File: src/rtl/code_pkg.sv
// Shared constants for the BIAS code emitter and its matching checker.
// Holds the FSM state type and the digit table, most-significant first.
package code_pkg;

  localparam int DIGIT_W  = 4;
  localparam int BIAS_LEN = 2;

  typedef enum logic [1:0] {
    ST_IDLE,
    ST_SEND,
    ST_GAP,
    ST_FIN
  } emit_state_t;

  // Entries past the BIAS code read as zero for longer sequences.
  function automatic logic [DIGIT_W-1:0] bias_digit(
    input int unsigned i
  );
    logic [DIGIT_W-1:0] d;
    case (i)
      0:       d = 4'd2;
      1:       d = 4'd9;
      default: d = 4'd0;
    endcase
    return d;
  endfunction

endpackage

File: src/rtl/code_emit_gap_counter.sv
// Loadable down-counter that times the idle gap between digits.
// Stops at zero; zero flag is a decode of the count register.
module gap_counter #(
  parameter int W = 4
) (
  input  logic         clk,
  input  logic         reset,
  input  logic         load,
  input  logic         en,
  input  logic [W-1:0] load_val,
  output logic         zero
);

  logic [W-1:0] cnt;

  always_ff @(posedge clk or posedge reset) begin
    if (reset) begin
      cnt <= '0;
    end else if (load) begin
      cnt <= load_val;
    end else if (en && !zero) begin
      cnt <= cnt - W'(1);
    end
  end

  assign zero = (cnt == '0);

endmodule

File: src/rtl/code_emit.sv
// Emits the BIAS code digits over a valid/ready link.
// Digits are separated by GAP_CYCLES idle cycles; DONE pulses at the end.
module code_emit
  import code_pkg::*;
#(
  parameter int GAP_CYCLES = 3,
  parameter int NUM_DIGITS = 2
) (
  input  logic         clk,
  input  logic         reset,
  input  logic         START,
  input  logic         READY,
  output logic [3:0]   DIGIT,
  output logic         VALID,
  output logic         BUSY,
  output logic         DONE
);

  localparam int IW =
    (NUM_DIGITS > 1) ? $clog2(NUM_DIGITS) : 1;
  localparam logic [IW-1:0] LAST =
    IW'(NUM_DIGITS - 1);
  // Counter holds remaining gap cycles minus one.
  localparam logic [3:0] GAP_LOAD =
    (GAP_CYCLES == 0) ? 4'd0 : 4'(GAP_CYCLES - 1);

  emit_state_t   state, state_d;
  logic [IW-1:0] idx, idx_d;
  logic          gap_load, gap_en, gap_zero;

  logic [DIGIT_W-1:0] digit_q;
  logic               valid_q, busy_q, done_q;

  gap_counter #(.W(4)) u_gap (
    .clk      (clk),
    .reset    (reset),
    .load     (gap_load),
    .en       (gap_en),
    .load_val (GAP_LOAD),
    .zero     (gap_zero)
  );

  always_comb begin
    state_d  = state;
    idx_d    = idx;
    gap_load = 1'b0;
    gap_en   = 1'b0;
    unique case (state)
      ST_IDLE: begin
        if (START) begin
          state_d = ST_SEND;
          idx_d   = '0;
        end
      end
      ST_SEND: begin
        if (READY) begin
          if (idx == LAST) begin
            state_d = ST_FIN;
          end else begin
            idx_d = idx + IW'(1);
            if (GAP_CYCLES == 0) begin
              state_d = ST_SEND;
            end else begin
              state_d  = ST_GAP;
              gap_load = 1'b1;
            end
          end
        end
      end
      ST_GAP: begin
        if (gap_zero) begin
          state_d = ST_SEND;
        end else begin
          gap_en = 1'b1;
        end
      end
      ST_FIN: begin
        state_d = ST_IDLE;
        idx_d   = '0;
      end
      default: begin
        state_d = ST_IDLE;
        idx_d   = '0;
      end
    endcase
  end

  // Outputs are flopped from the next-state view so
  // they line up with the state register.
  always_ff @(posedge clk or posedge reset) begin
    if (reset) begin
      state   <= ST_IDLE;
      idx     <= '0;
      valid_q <= 1'b0;
      digit_q <= '0;
      busy_q  <= 1'b0;
      done_q  <= 1'b0;
    end else begin
      state   <= state_d;
      idx     <= idx_d;
      valid_q <= (state_d == ST_SEND);
      digit_q <= (state_d == ST_SEND)
               ? bias_digit(32'(idx_d)) : '0;
      busy_q  <= (state_d != ST_IDLE);
      done_q  <= (state_d == ST_FIN);
    end
  end

  assign DIGIT = digit_q;
  assign VALID = valid_q;
  assign BUSY  = busy_q;
  assign DONE  = done_q;

endmodule

File: config.mk
export PLATFORM = ihp-sg13g2
export DESIGN_NAME = code_emit
export DESIGN_NICKNAME = d
export VERILOG_FILES = /design/src/rtl/code_pkg.sv /design/src/rtl/code_emit_gap_counter.sv /design/src/rtl/code_emit.sv
export SDC_FILE = /design/constraint.sdc
export NUM_CORES = 1
export LEC_CHECK = 0
export BUFFER_PORTS_ARGS = -buffer_cell sg13g2_buf_2
export CAP_MARGIN = 10
export CORE_AREA = 17 17 80 83
export CTS_CLUSTER_DIAMETER = 40
export DETAILED_ROUTE_END_ITERATION = 8
export DIE_AREA = 0 0 97 100
export PLACE_DENSITY = 0.51
export RECOVER_POWER = 25
export SLEW_MARGIN = 20
export SYNTH_ARGS = -nofsm -noshare
export SYNTH_HDL_FRONTEND = slang
export SYNTH_SLANG_ARGS = --single-unit
export TNS_END_PERCENT = 5
File: constraint.sdc
create_clock -name clk -period 1 [get_ports clk]
set_input_delay 0.2 -clock clk [delete_from_list [all_inputs] [get_ports clk]]
set_output_delay 0.2 -clock clk [all_outputs]
set_load 0.005 [all_outputs]
; ---- Word level (Yosys, flattened, before mapping)
; Cells that the tools add are included.
[totals]
ff_bits = 14
in_bits = 4
[classes]
addsub = 2
n_eq_ne = 5
n_mux = 18
bitwise = 1
reduce_logical = 6
[ops]
columns = op, count
row1 = 2-to-1 mux 4 bit, 3
row2 = 2-to-1 mux 1 bit, 9
row3 = one-hot mux 2 bit (4 select lines), 1
row4 = one-hot mux 4 bit (2 select lines), 1
row5 = == test 2 bit (second input constant), 3
row6 = 2-to-1 mux 2 bit, 3
row7 = == test 2 x 1 -> 1 bit (second input constant), 2
row8 = logical NOT 4 bit, 1
row9 = nonzero test 2 bit, 2
row10 = subtractor 4 x 1 -> 4 bit (second input constant), 1
row11 = one-hot mux 1 bit (3 select lines), 1
row12 = logical NOT 2 bit, 1
row13 = adder 1 bit (second input constant), 1
row14 = logical AND 1 bit, 1
row15 = logical NOT 1 bit, 1
row16 = NOT 1 bit, 1

; ---- Depth between registers and ports, before layout
; Gate-level depths: netlist of run 1.
[logic_depth]
word_depth = 7
depth_mapped = 3
ltp_nobuf = 3

; ---- Cells and area by module
; Synthesis of run 1 repeated with hierarchy kept, for this count alone.
[unflattened]
cells_unflattened = 65
area_unflattened_um2 = 1070.5
[by_module_without_submodules]
columns = module, n_inst, cells_each, area_per_inst_um2, seq_area_each_um2
row1 = code_emit, 1, 38, 655.0, 391.9
row2 = gap_counter, 1, 27, 415.5, 196.0

; ---- Least setup slack after synthesis of run 1
; Ideal clock, no wire load.
[synth_path]
path_kind = register to register
startpoint = reg state[0]
endpoint = reg u_gap.cnt[2]
setup_ps = 124
t_arrival_ps = 584
t_required_ps = 876
setup_slack_ps = 292
path_stages_with_launch = 4
n_path_buf = 0
path_cell_list = dfrbpq_1 nand2b_2 or4_1 a21oi_1
[synth_between]
elab_chain_cells = 4
word_cells_on_any_way = 7
[synth_rtl]
columns = item, line_no
row1 = "start, declared", code_emit.sv:27  ; emit_state_t state, state_d;
row2 = "start signal, assigned", code_emit.sv:99  ; state <= state_d;
row3 = == test 2 bit, code_emit.sv:48  ; unique case (state)
row4 = 2-to-1 mux 1 bit, code_emit.sv:48
row5 = logical AND 1 bit, code_emit_gap_counter.sv:21  ; end else if (en && !zero) begin
row6 = nonzero test 2 bit (no line), n/a
row7 = "end signal, assigned", code_emit_gap_counter.sv:20  ; cnt <= load_val;
row8 = "end signal, assigned", code_emit_gap_counter.sv:22  ; cnt <= cnt - W'(1);
row9 = "end, declared", code_emit_gap_counter.sv:14  ; logic [W-1:0] cnt;
; Several ways; a longest one is shown, not always the timed one.
; A chain may end at the register's enable or synchronous reset.

; ---- Worst setup path after layout of run 1
[layout_path]
startpoint = reg state[1]
endpoint = reg u_gap.cnt[1]
; The elaborated chain is that of the path after synthesis.

==> results of run 1 <==
## cell families (layout without fill, tap and decap cells)
| group | Yosys count | in the layout | synth area share, % |
|---|---|---|---|
| compound gates | 11 | 11 | 10.5 |
| other cells | 1 | 1 | 0.725 |
| buf+inv | 7 | 19 | 4.17 |
| simple gates | 25 | 25 | 25.9 |
| flops | 12 | 12 | 58.7 |
## worst max path at each step
| stage | slack [ns] | cells after the start | from | endpoint |
|---|---|---|---|---|
| final | 0.15 | 4 | state[1]$_DFF_PP0_ | u_gap.cnt[1]$_DFFE_PP0P_ |
| after global routing | 0.09 | 4 | state[1]$_DFF_PP0_ | u_gap.cnt[3]$_DFFE_PP0P_ |
| after CTS | 0.16 | 4 | state[1]$_DFF_PP0_ | u_gap.cnt[1]$_DFFE_PP0P_ |
| after detailed placement | 0.18 | 4 | state[1]$_DFF_PP0_ | u_gap.cnt[1]$_DFFE_PP0P_ |
| after global placement | 0.19 | 4 | state[1]$_DFF_PP0_ | u_gap.cnt[1]$_DFFE_PP0P_ |
| after floorplan | 0.29 | 3 | state[0]$_DFF_PP0_ | u_gap.cnt[2]$_DFFE_PP0P_ |
## cell type report
| cell class | instances | area, um^2 | share of cell area [%] |
|---|---|---|---|
| Tie cell | 1 | 7.26 | 0.654 |
| Timing Repair Buffer | 11 | 96.2 | 8.66 |
| Inverter | 5 | 27.2 | 2.45 |
| Sequential cell | 12 | 588 | 52.9 |
| Multi-Input combinational cell | 36 | 365 | 32.8 |
| Clock buffer | 3 | 27.2 | 2.45 |
## flip-flops by register name, summed over array words and instances, names as in the netlist
register	count
BUSY	1
DIGIT	2
u_gap.cnt	4
state	2
idx	1
VALID	1
DONE	1
## worst min-delay path: stages
cell	delay, ns
buf_2	0.07
nand2_1	0.03
o21ai_1	0.05
## synth_stat cells
| cell type | instances | area, um^2 |
|---|---|---|
| a21oi_1 | 4 | 36.3 |
| a22oi_1 | 3 | 32.5 |
| and2_1 | 2 | 18.1 |
| buf_1 | 2 | 14.5 |
| dfrbpq_1 | 12 | 588 |
| inv_1 | 5 | 27.2 |
| nand2_1 | 5 | 36.3 |
| nand2b_1 | 1 | 9.07 |
| nand2b_2 | 2 | 29.0 |
| nand3b_1 | 1 | 12.7 |
| nor2_1 | 2 | 14.5 |
| nor2b_1 | 2 | 18.1 |
| nor3_1 | 3 | 27.2 |
| nor4_1 | 2 | 21.8 |
| nor4_2 | 1 | 21.8 |
| o21ai_1 | 4 | 36.3 |
| or2_1 | 1 | 9.07 |
| or3_1 | 1 | 12.7 |
| or4_1 | 2 | 29.0 |
| tielo | 1 | 7.26 |
## per-layer routing
| layer | share of wire (%) | vias up | routed length [um] | track usage, % |
|---|---|---|---|---|
| Metal1 | - | 226 | - | - |
| Metal2 | 50 | 176 | 729 | 5.81 |
| Metal3 | 49 | 4 | 705 | 3.76 |
| Metal4 | 1.2 | 0 | 17 | 0 |
| Metal5 | 0 | - | 0 | 0 |
## report_power, final
part	internal [uW]	switching, uW
sequential	862	76.2
clock	60.0	91.8
combinational	175	176
## through the flow
step / power, uW / hold slack, ns / instance area (um^2) / util (%)
3_5_place_dp: 1300 / 0.308 / 1090 / 28.7
5_1_grt: 1520 / 0.213 / 1110 / 29.4
4_1_cts: 1450 / 0.211 / 1110 / 29.5
3_3_place_gp: 1310 / 0.305 / 1090 / 28.7
6_report: 1440 / 0.212 / 1110 / 29.4
2_1_floorplan: 1180 / 0.285 / 1000 / -
## layout by cell type, fill, tap and decap left out
master / netlist / layout
nor2b_1: 2 / 2
or2_1: 1 / 1
nand3b_1: 1 / 1
a22oi_1: 3 / 3
o21ai_1: 4 / 4
or3_1: 1 / 1
nand2_1: 5 / 5
buf_2: 0 / 12
nand2b_2: 2 / 2
buf_1: 2 / 2
nor4_2: 1 / 1
a21oi_1: 4 / 4
dfrbpq_1: 12 / 12
or4_1: 2 / 2
tielo: 1 / 1
nand2b_1: 1 / 1
and2_1: 2 / 2
inv_1: 5 / 5
nor3_1: 3 / 3
nor2_1: 2 / 2
nor4_1: 2 / 2
==> summary.md, run 1 <==
| Metric | Value |
|---|---|
| NumNets Final | 74 |
| Mapped Cells | 56 |
| First-pass GRT wire length | 2300 um |
| Die Width | 97 um |
| Std cell rows | 16 |
| Pins over their fanout limit | 0 |
| Layout area overhead | 10.9% |
| Status | complete, no violations |
| RSZ-0062 raised after global routing | no |
| Reg2reg setup slack | 0.15 ns |
| HP Start | READY |
| Number of global-route vias before repair | 382 |
| Crit-path leading delay family | simple AND/OR/NAND/NOR gates |
| IO buf count | 9 |
| Final setup viols | 0 |
| Hpwl dp | 1120 um |
| Placer Congestion | 0.455 |
| Drt pass-1 iters | 2 |
| Largest net degree at the start of global routing | 9 |
| Avg Cell Area, Syn | 17.9 um^2 |
| Count of final hold-check violations | 0 |
| Core Area | 0.00377 mm^2 |
| # IOs | 11 |
| Die Area | 0.00970 mm^2 |
| Slew headroom | 90.4% |
| Tap cells | 0 |
| Mapped Nets | 60 |
| CP max stage cell | dfrbpq_1 |
| CP Data Required Time | 1.05 ns |
| VDD IR-drop max | 0.00653 V |
| Crit path DAT | 0.89 ns |
| CP Capture Type | flop |
| DRC | 0 |
| Sum Neg Setup Slack | 0 ns |
| Max-slew violation count | 0 |
| Vias | 406 |
| Drt via density | 5.97 |
| Max Clock Freq | 1.18 GHz |
| CP Cell Sequence | nand2b_2 > buf_1 > or4_1 > nand3b_1 |
| Cell variety after synth | 20 |
| CTS Buffer Depth | 2 |
| Leak | 0.171 uW |
| Post-placement cell count | 65 |
| GRT Resource Usage Total | 2.32% |
| Pre-CTS WS | 0.178 ns |
| Mapped cell area | 0.00100 mm^2 |
| Crit path kind | flop to flop |
| Setup repair bufs after CTS | 0 |
| Max_cap viols | 0 |
| Fin crit share | 84.5% |
| Wire per inst | 21.4 um |
| Worst Hold End | state[1]$_DFF_PP0_ |
| Worst-path fanout max | 7 |
| Antenna violations before repair | 0 |
| H-tree depth | 1 |
| CTS Sinks | 12 |
| FF-to-FF path depth | 4 |
| Worst Path Buf+Inv | 1 |
| CTS Hold Bufs | 0 |
| Die Span Y | 100 um |
| CP peak stage delay | 0.26 ns |
| Worst Hold Path Cells | 3 |
| Cts repair resizes | 0 |
| Filler instances | 252 |
| Clk_skew | 0.00779 ns |
| Measured slew at the worst slew-check pin | 0.241 ns |
| Hold Crit Class | primary input to flop |
| Reg2Reg Launch Point | state[1]$_DFF_PP0_ |
| Final Routed Wirelength | 1450 um |
| YS warnings | 1 |
| Synth Register Bits | 12 |
| Skew-Pair Late Insertion Delay | 0.17 ns |
| Pwr dens | 1300 mW/mm^2 |
| Clock slew at reported path FFs | 0.07 ns |
| CTS tree | built |
| Worst r2r dst | u_gap.cnt[1]$_DFFE_PP0P_ |
| Share of layout cells above drive strength 1 | 22.1% |
| Overflow after GRT | 0 |
| Post-synthesis sequential area ratio | 58.7% |
| Fin worst setup slack | 0.155 ns |
| Initial Utilization | 26.5% |
| Antenna Cells | 0 |
| Final ANT Viol Nets | 0 |
| Finished Layout Cells | 68 |
| CP startpoint kind | flop |
| DR iter-0 viols | 14 |
| Min Tclk post-route | 0.845 ns |
| Num CTS Buffers | 3 |
| Clock Tree Root | buf_2 |
Note: power is estimated with default switching activity, not from simulation.
==> run 2, diff against run 1 <==
Clock period 1 ns to 0.8 ns, I/O delays scaled along.
==> run 2 against run 1 <==
Effect of this change:
- count of clock-buffer cells in the layout unchanged
- cell count up 10%
- sequential share of layout area down 2.6 points
- critical path type unchanged
- largest cell class unchanged
- sequential power up 25%
- hold slack worse by 0.028 ns
==> summary.md, run 2 (same netlist as run 1, synthesis figures left out) <==
| Metric | Value |
|---|---|
| CTS Hold Bufs | 0 |
| Antenna violations before repair | 0 |
| Hold Crit Class | primary input to flop |
| Core Area | 0.00377 mm^2 |
| Hpwl dp | 1200 um |
| Clock slew at reported path FFs | 0.06 ns |
| First-pass GRT wire length | 2650 um |
| Worst Hold End | state[1]$_DFF_PP0_ |
| CP Data Required Time | 0.84 ns |
| Wire per inst | 20.3 um |
| Clk_skew | 0.00380 ns |
| Skew-Pair Late Insertion Delay | 0.16 ns |
| Die Width | 97 um |
| Largest net degree at the start of global routing | 9 |
| Initial Utilization | 26.5% |
| Worst r2r dst | u_gap.cnt[2]$_DFFE_PP0P_ |
| Reg2reg setup slack | 0.02 ns |
| Commonest non-fill, non-tap cell in the layout | buf_2 |
| IO buf count | 9 |
| Metal2 WL | 739 um |
| Die Span Y | 100 um |
| Antenna Cells | 0 |
| NumNets Final | 81 |
| Utilization after layout | 31.2% |
| Area of the multi-input gates | 374 um^2 |
| Min Tclk post-route | 0.779 ns |
| Worst-path fanout max | 8 |
| Max_cap viols | 0 |
| Tap cells | 0 |
| CP startpoint kind | flop |
| H-tree depth | 1 |
| Measured slew at the worst slew-check pin | 0.177 ns |
| DR iter-0 viols | 15 |
| GRT Resource Usage Total | 2.61% |
| Pre-CTS WS | 0.0303 ns |
| Max reg flops | 4 |
| Drt via density | 5.87 |
| Overflow after GRT | 0 |
| Die Area | 0.00970 mm^2 |
| Drt pass-1 iters | 4 |
| Pins over their fanout limit | 0 |
| Reg area | 593 um^2 |
| Fin worst setup slack | 0.0214 ns |
| Count of final hold-check violations | 0 |
| CTS Sinks | 12 |
| Metal4 wire length | 36 um |
| Final Routed Wirelength | 1520 um |
| Placer Congestion | 0.455 |
| CTS Buffer Depth | 2 |
| Share of layout cells above drive strength 1 | 28.0% |
| Metal3 Wirelength | 749 um |
| Reg with most FFs | u_gap.cnt |
| CP Capture Type | flop |
| Number of global-route vias before repair | 482 |
| Total power | 1860 uW |
| CTS tree | built |
| Status | complete, no violations |
| HP Start | READY |
| Layout area overhead | 17.6% |
| Reg2Reg Launch Point | state[0]$_DFF_PP0_ |
| Crit path kind | flop to flop |
| Filler instances | 261 |
| Vias | 440 |
| Fin crit share | 97.3% |
| Highest-count cells in the layout ignoring fill and taps | buf_2, dfrbpq_1, buf_1 |
| Clock Tree Root | buf_2 |
| RSZ-0062 raised after global routing | yes |
| Leak | 0.165 uW |
| # IOs | 11 |
| FF-to-FF path depth | 3 |
| Crit path DAT | 0.82 ns |
| Sum Neg Setup Slack | 0 ns |
| Max-slew violation count | 0 |
| Final setup viols | 0 |
| Slew headroom | 93.0% |
| Worst Hold Path Cells | 3 |
| Final ANT Viol Nets | 0 |
| Pwr dens | 1580 mW/mm^2 |
| Std cell rows | 16 |
| Num CTS Buffers | 3 |
| Max Clock Freq | 1.28 GHz |
| DRC | 0 |
| VDD IR-drop max | 0.00799 V |
==> run 2: cell count changes in the layout (fill, tap and decap cells not counted), sizes merged <==
| cell | previous run | this run |
|---|---|---|
| buf | 14 | 21 |
==> run 2: final cells by class <==
type	count	area share, %
Clock buffer	3	2.31
Sequential cell	12	50.4
Tie cell	1	0.616
Inverter	5	2.31
Timing Repair Buffer	18	12.6
Multi-Input combinational cell	36	31.7
==> run 2: worst max-delay path by stage <==
stage                                to  cells past startpoint  slack [ns]               start
4_1_cts        u_gap.cnt[2]$_DFFE_PP0P_                      3       0.002  state[0]$_DFF_PP0_
5_1_grt        u_gap.cnt[1]$_DFFE_PP0P_                      4       -0.03  state[0]$_DFF_PP0_
6_report       u_gap.cnt[2]$_DFFE_PP0P_                      3        0.02  state[0]$_DFF_PP0_
3_3_place_gp   u_gap.cnt[2]$_DFFE_PP0P_                      3        0.04  state[0]$_DFF_PP0_
3_5_place_dp   u_gap.cnt[1]$_DFFE_PP0P_                      4        0.03  state[0]$_DFF_PP0_
2_1_floorplan  u_gap.cnt[2]$_DFFE_PP0P_                      3        0.09  state[0]$_DFF_PP0_
==> run 2: repair_timing <==
item,CTS,global route
setup endpoints to repair,0,8
resized for setup,0,6
setup buffers,0,1
endpoints found under the hold margin,0,0
==> run 2: stage by stage <==
stage,cell area [um^2],std cells,hold WS [ns]
2_1_floorplan,1000,56,0.256
3_3_place_gp,1130,71,0.304
3_5_place_dp,1130,71,0.310
4_1_cts,1150,74,0.186
5_1_grt,1180,75,0.195
6_report,1180,75,0.184
==> run 2: metal layers <==
layer	global-route usage [%]	part of all wire [%]	vias to the layer above
Metal5	0	0	-
Metal4	0	2.4	0
Metal3	4.44	49	10
Metal2	6.23	48	192
Metal1	-	-	238
==> run 2: power breakdown <==
part	internal (uW)	switching [uW]
logic	253	260
clock network	74.9	110
registers	1090	75.3
==> run 2: worst max-delay path, cell delays in order (launching register included) <==
cell and delay (ns):
dfrbpq_2 0.21, nand2b_2 0.16, or4_1 0.21, a21oi_1 0.08
